--- src/rtl/transmit_frame_generator.sv ---
// UART-style transmit frame generator: start bit, LSB-first data, optional parity, 1 or 2 stop bits.
// Parity support is compiled in when UART_TX_PARITY_EN is defined.
module transmit_frame_generator #(
    parameter int DATA_WIDTH = 8
) (
    input  logic                  pclk,
    input  logic                  presetn,
    input  logic [DATA_WIDTH-1:0] tx_data,
    input  logic                  tx_valid,
    output logic                  tx_ready,
    input  logic                  baud_edge,
    input  logic                  stop_bits_2,
`ifdef UART_TX_PARITY_EN
    input  logic                  parity_en,
    input  logic                  parity_odd,
`endif
    output logic                  txd,
    output logic                  tx_busy,
    output logic                  transmit_done
);

    typedef enum logic [2:0] {
        IDLE   = 3'd0,
        PEND   = 3'd1,
        START  = 3'd2,
        DATA   = 3'd3,
        PARITY = 3'd4,
        STOP   = 3'd5
    } state_t;

    localparam logic [2:0] LAST_BIT = 3'(DATA_WIDTH - 1);

    state_t                  state_q, state_d;
    logic [DATA_WIDTH-1:0]   shift_q, shift_d;
    logic [2:0]              bit_cnt_q, bit_cnt_d;
    logic                    stop_cnt_q, stop_cnt_d;
    logic                    stop2_q, stop2_d;
    logic                    txd_q, txd_d;
    logic                    done_q, done_d;
`ifdef UART_TX_PARITY_EN
    logic                    par_en_q, par_en_d;
    logic                    par_bit_q, par_bit_d;
`endif

    always_ff @(posedge pclk or negedge presetn) begin
        if (!presetn) begin
            state_q    <= IDLE;
            shift_q    <= '0;
            bit_cnt_q  <= '0;
            stop_cnt_q <= 1'b0;
            stop2_q    <= 1'b0;
            txd_q      <= 1'b1;
            done_q     <= 1'b0;
`ifdef UART_TX_PARITY_EN
            par_en_q   <= 1'b0;
            par_bit_q  <= 1'b0;
`endif
        end else begin
            state_q    <= state_d;
            shift_q    <= shift_d;
            bit_cnt_q  <= bit_cnt_d;
            stop_cnt_q <= stop_cnt_d;
            stop2_q    <= stop2_d;
            txd_q      <= txd_d;
            done_q     <= done_d;
`ifdef UART_TX_PARITY_EN
            par_en_q   <= par_en_d;
            par_bit_q  <= par_bit_d;
`endif
        end
    end

    // txd_d carries the level of the bit that starts at this edge, so the line is registered.
    always_comb begin
        state_d    = state_q;
        shift_d    = shift_q;
        bit_cnt_d  = bit_cnt_q;
        stop_cnt_d = stop_cnt_q;
        stop2_d    = stop2_q;
        txd_d      = txd_q;
        done_d     = 1'b0;
`ifdef UART_TX_PARITY_EN
        par_en_d   = par_en_q;
        par_bit_d  = par_bit_q;
`endif
        unique case (state_q)
            IDLE: begin
                if (tx_valid) begin
                    state_d    = PEND;
                    shift_d    = tx_data;
                    stop2_d    = stop_bits_2;
                    bit_cnt_d  = '0;
                    stop_cnt_d = 1'b0;
                    txd_d      = 1'b1;
`ifdef UART_TX_PARITY_EN
                    par_en_d   = parity_en;
                    par_bit_d  = (^tx_data) ^ parity_odd;
`endif
                end
            end
            PEND: begin
                if (baud_edge) begin
                    state_d = START;
                    txd_d   = 1'b0;
                end
            end
            START: begin
                if (baud_edge) begin
                    state_d   = DATA;
                    bit_cnt_d = '0;
                    txd_d     = shift_q[0];
                    shift_d   = shift_q >> 1;
                end
            end
            DATA: begin
                if (baud_edge) begin
                    if (bit_cnt_q == LAST_BIT) begin
                        state_d    = STOP;
                        stop_cnt_d = 1'b0;
                        txd_d      = 1'b1;
`ifdef UART_TX_PARITY_EN
                        if (par_en_q) begin
                            state_d = PARITY;
                            txd_d   = par_bit_q;
                        end
`endif
                    end else begin
                        bit_cnt_d = bit_cnt_q + 3'd1;
                        txd_d     = shift_q[0];
                        shift_d   = shift_q >> 1;
                    end
                end
            end
            PARITY: begin
                if (baud_edge) begin
                    state_d    = STOP;
                    stop_cnt_d = 1'b0;
                    txd_d      = 1'b1;
                end
            end
            STOP: begin
                if (baud_edge) begin
                    if (stop2_q && !stop_cnt_q) begin
                        stop_cnt_d = 1'b1;
                    end else begin
                        state_d = IDLE;
                        done_d  = 1'b1;
                    end
                end
            end
            default: begin
                state_d = IDLE;
                txd_d   = 1'b1;
            end
        endcase
    end

    always_comb begin
        tx_ready      = (state_q == IDLE);
        tx_busy       = (state_q != IDLE);
        txd           = txd_q;
        transmit_done = done_q;
    end

endmodule

--- config.mk ---
export PLATFORM = ihp-sg13g2
export DESIGN_NAME = transmit_frame_generator
export DESIGN_NICKNAME = d
export VERILOG_FILES = /design/src/rtl/transmit_frame_generator.sv
export SDC_FILE = /design/constraint.sdc
export NUM_CORES = 1
export LEC_CHECK = 0
export CELL_PAD_IN_SITES_DETAIL_PLACEMENT = 1
export CELL_PAD_IN_SITES_GLOBAL_PLACEMENT = 1
export CORE_MARGIN = 20
export CORE_UTILIZATION = 45
export DETAILED_ROUTE_END_ITERATION = 12
export DONT_BUFFER_PORTS = 1
export PLACE_DENSITY_LB_ADDON = 0.1
export SLEW_MARGIN = 15
export SYNTH_ARGS = -nofsm -noshare
export SYNTH_HDL_FRONTEND = slang
export SYNTH_SLANG_ARGS = --single-unit
--- constraint.sdc ---
create_clock -name pclk -period 1 [get_ports pclk]
set_input_delay 0.3 -clock pclk [delete_from_list [all_inputs] [get_ports pclk]]
set_output_delay 0.3 -clock pclk [all_outputs]
set_load 0.05 [all_outputs]
==> out/results.ini, run 1 <==
[synth]
syn_avg_cell_area_um2=18.2
synth_commonest_cells=dfrbpq_1 (18), mux2_1 (18), inv_1 (8)
synth.area.top_cells=dfrbpq_1 (47%), mux2_1 (17%), buf_8 (3.8%)
ys_seq_area_share_pct=47.0
syn_nets=116
yosys_warnings=1
syn-instance-count=103
ys_types=24
synth_seq_cells=18
synthFlopType=dfrbpq_1
synth_top_area_share_pct=47.0
synth_top_area_cell=dfrbpq_1
synth_area_mm2=0.00188

[worst_hold_path]
hp-class=in -> async

[sta]
final_max_slew_viol_count=0
fin_tns_setup_ps=-623
fmax_mhz=930
final.setup.worst_slack_ps=-75.2
worstMarginPinSlew_ps=215
drv_fanout=0
setup_viol=15
rsz0062_at_grt=yes
max-slew-margin-rel_pct=91.4
skew_ps=11.3
post-route-period-util_pct=108
hold_viol_final=0
fin_crit_ps=1080

[worst_setup_path]
crit_required_ps=700
crit_type=reg -> out
worstPathArrival_ps=780
rr_startpoint=state_q[2]$_DFFE_PN0P_
reg2reg_slack_ps=-60
path_max_fanout=3
end_kind=primary output
rr_worst_depth=5
timing.rr.end=state_q[0]$_DFFE_PN0P_
start_kind=register

[drt]
firstDrtPassIters=2
via_per_inst=6.13
drt_iter0_drc=25
wl_per_cell_um=26.9
vias=791
ant_nets=0
drcViolationCount=0
wirelength_um=3470

[power_and_ir_drop]
irDropWorstVdd_mv=6.58
leakagePower_uw=0.108
p_per_area_mw_per_mm2=1270

[final_layout]
nNetsFinal=142
instances_no_fill=129
antenna_cells=0
drive_gt1_share_pct=21.7
fillers=262
area_delta_synth_final_pct=13.9

[placement]
portBuffers=0
place.gp.congestion=0.508
place_hpwl_um=2430
placed_cells=111

[clocking]
clock_latency_ps=200
cts_made_buffers=5
clock_path_buffers=2
cts_tree=built
htree_levels=2
cts-root-buf=buf_2
clock-sinks=18
clk_pin_slew_ps=70

[floorplanning]
core_area_mm2=0.00389
die_w_um=105
io_pins=17
start_util_pct=48.2
die_h_um=105
well_tap_count=0
dieArea_mm2=0.0109
rows=16

[grt]
antenna_found_initial=0
grt_use_total_pct=4.80
grt_pass1_wl_um=5480
grt_max_degree=19
grt.overflow.total=0
grt_pass1_vias=876

[status]
violations=negative setup slack
status=finished, violations left

[flow_run]
maxCapViolCount=0

## kinds of logic after synthesis
| kind of cell | share of synthesized area (%) |
|---|---|
| AOI/OAI and AO/OA | 8.41 |
| xor gates and xnor gates | 0.774 |
| buffers and inverters | 8.22 |
| DFF | 47.0 |
| muxes | 17.4 |
| and+or+nand+nor | 18.2 |
## through the flow
stage | instance area, um^2 | power, uW | util [%] | setup WS [ps] | hold WS [ps]
2_1_floorplan | 1930 | 2180 | - | -120 | 269
3_3_place_gp | 1920 | 2300 | 49.3 | 39.5 | 290
3_5_place_dp | 1920 | 2330 | 49.3 | -4.65 | 289
4_1_cts | 2090 | 2690 | 53.8 | -66.8 | 198
5_1_grt | 2140 | 2860 | 54.9 | -133 | 177
6_report | 2140 | 2710 | 54.9 | -75.2 | 196
## report_power, final
part / switching (uW) / internal (uW)
registers: 108 / 1340
clock network: 168 / 106
logic: 431 / 559
## layer usage
metal	wire length [um]	share of wire (%)	track usage [%]
Metal2	1810	52	12.3
Metal5	0	0	0
Metal4	58	1.7	0
Metal3	1600	46	7.54
## area by class of cell
cell class	count	area (um^2)	share of cell area [%]
clock inverter	2	10.9	0.509
multi-input combinational	70	860	40.2
timing repair buffer	25	278	13.0
sequential	18	887	41.5
inverter	9	56.2	2.63
clock buffer	5	45.4	2.12
## worst max-delay path, cell delays in order (launching register included)
cell and delay (ps):
dfrbpq_2 210, buf_8 70, nor3_2 120, buf_2 120, inv_4 60
## cells in the final DEF (no fill, tap or decap), drive strengths merged, types with 3 or more instances in the layout
cell and n:
nand2 7, o21ai 6, inv 11, a22oi 4
nand2b 3, buf 30, nor2b 3, nor2 8
or3 4, mux2 18, dfrbpq 18, a21oi 5
## sequential cells by signal, summed over array words and instances, names as in the netlist
name and cells:
txd 1, state_q 3, stop2_q 1, stop_cnt_q 1, bit_cnt_q 3, transmit_done 1
shift_q 8
## worst max-delay path by stage
stage                                start                     end  slack, ps
detailed placement  state_q[0]$_DFFE_PN0P_  state_q[0]$_DFFE_PN0P_         -5
floorplan           state_q[2]$_DFFE_PN0P_                 tx_busy       -120
global route        state_q[0]$_DFFE_PN0P_                 tx_busy       -130
CTS                 state_q[2]$_DFFE_PN0P_                 tx_busy        -70
finish              state_q[0]$_DFFE_PN0P_                 tx_busy        -80
global placement    state_q[0]$_DFFE_PN0P_  state_q[0]$_DFFE_PN0P_         40
## repair_timing
item | in CTS | in global routing
hold endpoints to repair | 0 | 0
setup buffers | 7 | 4
gates resized for setup | 13 | 2
setup endpoints to repair | 5 | 17
pin swaps | 2 | 2
hold buffers | 0 | 0
(Power assumes the default switching activity.)
==> inputs of run 2 (changes only) <==
--- a/config.mk
+++ b/config.mk
@@ -7,9 +7,10 @@
 export LEC_CHECK = 0
 export CELL_PAD_IN_SITES_DETAIL_PLACEMENT = 1
 export CELL_PAD_IN_SITES_GLOBAL_PLACEMENT = 1
-export CORE_MARGIN = 20
-export CORE_UTILIZATION = 45
+export CORE_AREA = 20 20 83 86
+export CTS_CLUSTER_SIZE = 5
 export DETAILED_ROUTE_END_ITERATION = 12
+export DIE_AREA = 0 0 103 106
 export DONT_BUFFER_PORTS = 1
 export PLACE_DENSITY_LB_ADDON = 0.1
 export SLEW_MARGIN = 15
==> constraint.sdc (replaced) <==
create_clock -name pclk -period 1.2 [get_ports pclk]
set_input_delay 0.36 -clock pclk [delete_from_list [all_inputs] [get_ports pclk]]
set_output_delay 0.36 -clock pclk [all_outputs]
set_load 0.05 [all_outputs]
==> out/results.ini, run 2 (synthesis results as in run 1) <==
[status]
status=finished clean

[grt]
grt_pass1_wl_um=5130  ; -6.3%
grt_max_degree=19  ; unchanged
grt_pass1_vias=836  ; -4.6%
grt.overflow.total=0  ; unchanged
grt_use_total_pct=4.41  ; -0.39 points
antenna_found_initial=0  ; unchanged

[clocking]
clock_latency_ps=200  ; about the same
clk_pin_slew_ps=60  ; about the same
cts_made_buffers=5  ; unchanged
cts-root-buf=buf_2
clock_path_buffers=2  ; unchanged
htree_levels=2  ; unchanged
cts_tree=built
clock-sinks=18  ; unchanged

[worst_setup_path]
crit_required_ps=840  ; +140 ps
path_max_fanout=5  ; +2
rr_worst_depth=5  ; unchanged
end_kind=primary output
startpoint=state_q[2]$_DFFE_PN0P_
worstPathArrival_ps=770  ; about the same
reg2reg_slack_ps=70  ; +130 ps
rr_startpoint=state_q[2]$_DFFE_PN0P_
start_kind=register
timing.rr.end=state_q[0]$_DFFE_PN0P_
crit_type=reg -> out

[final_layout]
largest_reg_flops=8  ; unchanged
antenna_cells=0  ; unchanged
instances_no_fill=116  ; -10%
regMostFlops=shift_q
final_cell_mix=mux2_1 (18), dfrbpq_1 (17), inv_1 (9)
nNetsFinal=129  ; -9.2%
final_common_cell=mux2_1
fin_util_pct=51.7  ; -3.2 points
largest_registers=shift_q x8, bit_cnt_q x3, state_q x3
area_delta_synth_final_pct=4.06
drive_gt1_share_pct=15.5  ; -6.2 points

[drt]
wirelength_um=3230  ; -7.1%
drcViolationCount=0  ; unchanged
drt_iter0_drc=30  ; +20%
firstDrtPassIters=4  ; +2
wl_per_cell_um=27.8  ; +3.3%
via_per_inst=6.34  ; +3.5%
vias=736  ; -7.0%
ant_nets=0  ; unchanged

[floorplanning]
die_w_um=103  ; -1.5%
die_h_um=106  ; +1.4%
start_util_pct=49.7  ; +1.5 points
io_pins=17  ; unchanged
rows=16  ; unchanged
dieArea_mm2=0.0109  ; -0.15%
core_area_mm2=0.00377  ; -3.0%
well_tap_count=0  ; unchanged

[power_and_ir_drop]
p_per_area_mw_per_mm2=1080  ; -15%
irDropWorstVdd_mv=7.04  ; +7.0%
leakagePower_uw=0.112  ; +3.8%

[placement]
place.gp.congestion=0.478  ; -5.8%
placed_cells=108  ; -2.7%
place_ws_ps=71.9  ; +76.5 ps
place_hpwl_um=2420  ; -0.42%
portBuffers=0  ; unchanged

[flow_run]
maxCapViolCount=0  ; unchanged

[sta]
final_max_slew_viol_count=0  ; unchanged
post-route-period-util_pct=94.3
fin_crit_ps=1130
max-slew-margin-rel_pct=91.2  ; -0.20 points
final.setup.worst_slack_ps=68.5  ; +144 ps
setup_viol=0  ; -15
fmax_mhz=884
worstMarginPinSlew_ps=220  ; +4.97 ps
hold_viol_final=0  ; unchanged
skew_ps=10.3  ; -0.954 ps
drv_fanout=0  ; unchanged

[worst_hold_path]
hp-class=in -> async

-- run 2: worst max-delay path by stage --
stage | to | cells past startpoint
detailed placement | state_q[0]$_DFFE_PN0P_ | 5
global placement | state_q[0]$_DFFE_PN0P_ | 5
global route | tx_busy | 3
floorplan | tx_busy | 4
CTS | tx_ready | 2
finish | tx_busy | 3
-- run 2: report_power, final --
group	internal, uW	switching, uW
Clock	87.7	132
Combinational	372	295
Sequential	1120	105
-- run 2: worst max-delay path: stages (launching register included) --
cell and delay, ps:
dfrbpq_1 250, nor3_2 150, buf_2 120, inv_4 60
-- run 2: stage by stage --
stage	total power [uW]	area (um^2)	setup TNS (ps)	hold slack [ps]
6_report	2110	1950	0	254
4_1_cts	2120	1940	0	259
5_1_grt	2230	1950	-7.04	238
3_3_place_gp	1890	1880	0	293
2_1_floorplan	1790	1890	0	269
3_5_place_dp	1900	1880	0	304
-- run 2: repair_timing --
item                       in CTS  in global routing
setup buffers                   0                  1
hold buffers                    0                  0
resized for setup               2                  2
setup endpoints to repair       1                  2
pin swaps                       1                  1
-- run 2: area by class of cell --
class | count | area, um^2
fill | 258 | 1820
sequential | 18 | 884
multi-input combinational | 70 | 840
timing repair buffer | 12 | 116
inverter | 9 | 56.2
clock buffer | 5 | 45.4
clock inverter | 2 | 10.9
-- run 2: routing by layer --
| layer | vias up | GRT usage, % | routed length, um |
|---|---|---|---|
| Metal2 | 338 | 11.7 | 1770 |
| Metal5 | - | 0 | 0 |
| Metal1 | 394 | - | - |
| Metal4 | 0 | 0 | 11 |
| Metal3 | 4 | 6.71 | 1450 |
==> inputs of run 3 (changes only) <==
==> constraint.sdc (replaced) <==
create_clock -name pclk -period 1.2 [get_ports pclk]
set_input_delay 0 -clock pclk [delete_from_list [all_inputs] [get_ports pclk]]
set_output_delay 0 -clock pclk [all_outputs]
set_load 0.05 [all_outputs]
==> out/results.ini, run 3 (synthesis results as in run 1) <==
[sta]
max-slew-margin-rel_pct=90.7  ; -0.48 points
fmax_mhz=917  ; +3.8%
rsz0062_at_grt=no
worstMarginPinSlew_ps=232  ; +12.1 ps
fin_tns_setup_ps=0  ; unchanged
whs_ps=11.9  ; -242 ps
hold_viol_final=0  ; unchanged
skew_ps=7.46  ; -2.89 ps
fin_crit_ps=1090  ; -41.2 ps
setup_viol=0  ; unchanged
drv_fanout=0  ; unchanged
final_max_slew_viol_count=0  ; unchanged
post-route-period-util_pct=90.9  ; -3.4 points
final.setup.worst_slack_ps=110  ; +41.2 ps

[final_layout]
final_cell_mix=mux2_1 (18), dfrbpq_1 (18), inv_1 (10), buf_1 (10), buf_2 (8)
fillers=255  ; -1.2%
nNetsFinal=138  ; +7.0%
multi_input_comb_area_um2=840  ; unchanged
largest_registers=shift_q x8, bit_cnt_q x3, state_q x3
area_delta_synth_final_pct=9.67
area.sequential_um2=882  ; -0.21%
drive_gt1_share_pct=12.0  ; -3.5 points
finalInstanceArea_mm2=0.00206  ; +5.4%
regMostFlops=shift_q
largest_reg_flops=8  ; unchanged
antenna_cells=0  ; unchanged

[clocking]
clk_pin_slew_ps=60  ; about the same
cts_setup_buffers=0  ; unchanged
clock_path_buffers=2  ; unchanged
cts-root-buf=buf_2
htree_levels=2  ; unchanged
clock_latency_ps=190  ; about the same
clock-sinks=18  ; unchanged
cts_tree=built
cts_made_buffers=5  ; unchanged

[power_and_ir_drop]
power.share.clock_pct=10.5  ; about the same
combPwrFrac_pct=32.8  ; +1.2 points
p_sw_share_pct=26.3  ; +1.0 points
power.total_uw=2130  ; +1.3%
seqPwrFrac_pct=56.7  ; -1.2 points
irDropWorstVdd_mv=12.1  ; +72%
leakagePower_uw=0.106  ; -5.1%
internal_power_uw=1570  ; -0.11%
p_sw_uw=561  ; +5.3%
p_per_area_mw_per_mm2=1040  ; -3.9%

[grt]
grt.overflow.total=0  ; unchanged
grt_pass1_vias=848  ; +1.4%
grt_max_degree=19  ; unchanged
grt_pass1_wl_um=5550  ; +8.1%
grt_use_total_pct=4.94  ; +0.53 points
antenna_found_initial=0  ; unchanged

[floorplanning]
io_pins=17  ; unchanged
dieArea_mm2=0.0109  ; unchanged
start_util_pct=49.7  ; unchanged
die_w_um=103  ; unchanged
die_h_um=106  ; unchanged
core_area_mm2=0.00377  ; unchanged
well_tap_count=0  ; unchanged
rows=16  ; unchanged

[drt]
ant_nets=0  ; unchanged
via_per_inst=6.58  ; +3.6%
drcViolationCount=0  ; unchanged
wirelength_um=3570  ; +11%
vias=822  ; +12%
drt_iter0_drc=54  ; +80%
wl_per_cell_um=28.6  ; +2.7%
firstDrtPassIters=4  ; unchanged

[placement]
portBuffers=0  ; unchanged
place_hpwl_um=2410  ; -0.38%
place.gp.congestion=0.474  ; -0.82%
place_ws_ps=87.6  ; +15.7 ps
place_area_mm2=0.00187  ; -0.39%

[worst_setup_path]
crit_type=reg -> reg
start_kind=register
rr_worst_depth=5  ; unchanged
path_max_fanout=5  ; unchanged
path_buf_inv=1  ; -1
crit_required_ps=1280  ; +440 ps
end_kind=register
max_stage_delay_ps=240  ; about the same
crit_path_cell_trace=nor2_2 > a22oi_1 > nor3_2 > buf_4 > mux2_1
worstPathArrival_ps=1170  ; +400 ps
timing.critical_path.depth=5  ; +2
slowest_stage=dfrbpq_1
cp_top_family=simple AND/OR/NAND/NOR gates

[flow_run]
maxCapViolCount=0  ; unchanged

[worst_hold_path]
hp-class=in -> reg
whs_path_depth=3

[status]
status=finished clean

-- run 3: cell count changes in the layout (fill, tap and decap cells not counted) --
cell           previous run  this run
dlygate4sd3_1             0         7
buf_1                     7        10
buf_8                     1         0
dfrbpq_1                 17        18
dfrbpq_2                  1         0
inv_1                     9        10
inv_4                     1         0
-- run 3: area by class of cell --
class,count,area share (%)
timing repair buffer,21,11.1
clock inverter,2,0.529
sequential,18,42.9
inverter,9,2.47
multi-input combinational,70,40.8
clock buffer,5,2.20
-- run 3: worst paths after layout --
kind | start | end | slack [ps]
setup / recovery | state_q[1]$_DFFE_PN0P_ | shift_q[4]$_DFFE_PN0P_ | 110
hold / removal | baud_edge | txd$_DFFE_PN1P_ | 10
setup reg to reg | state_q[1]$_DFFE_PN0P_ | shift_q[4]$_DFFE_PN0P_ | 110
hold reg to reg | txd$_DFFE_PN1P_ | txd$_DFFE_PN1P_ | 310
max in group asynchronous | presetn | shift_q[0]$_DFFE_PN0P_ | 280
min in group asynchronous | presetn | shift_q[2]$_DFFE_PN0P_ | 360
-- run 3: tightest hold or removal path: stages --
cell	delay [ps]
o21ai_1	60
nand4_1	60
o21ai_1	50
-- run 3: routing by layer --
| metal | routed length (um) | up-vias | GRT usage, % | part of all wire (%) |
|---|---|---|---|---|
| Metal4 | 93 | 0 | 0.230 | 2.6 |
| Metal3 | 1440 | 15 | 6.95 | 40 |
| Metal5 | 0 | - | 0 | 0 |
| Metal2 | 2040 | 396 | 13.7 | 57 |
| Metal1 | - | 411 | - | - |
-- run 3: per-stage QoR --
| step | cells | utilization, % |
|---|---|---|
| after floorplan | 103 | - |
| after global placement | 109 | 49.5 |
| after detailed placement | 109 | 49.5 |
| after CTS | 121 | 53.2 |
| after global routing | 125 | 54.5 |
| final | 125 | 54.5 |
-- run 3: power groups by stage --
stage / clock network (uW) / registers, uW / logic, uW
2_1_floorplan: 0 / 1190 / 600
3_3_place_gp: 0 / 1220 / 653
3_5_place_dp: 0 / 1220 / 672
4_1_cts: 230 / 1210 / 685
5_1_grt: 257 / 1230 / 766
6_report: 225 / 1210 / 699
-- run 3: timing repair --
item	CTS	global route
hold buffers	5	2
endpoints found under the hold margin	22	2
resized for setup	0	2
setup endpoints to repair	0	4
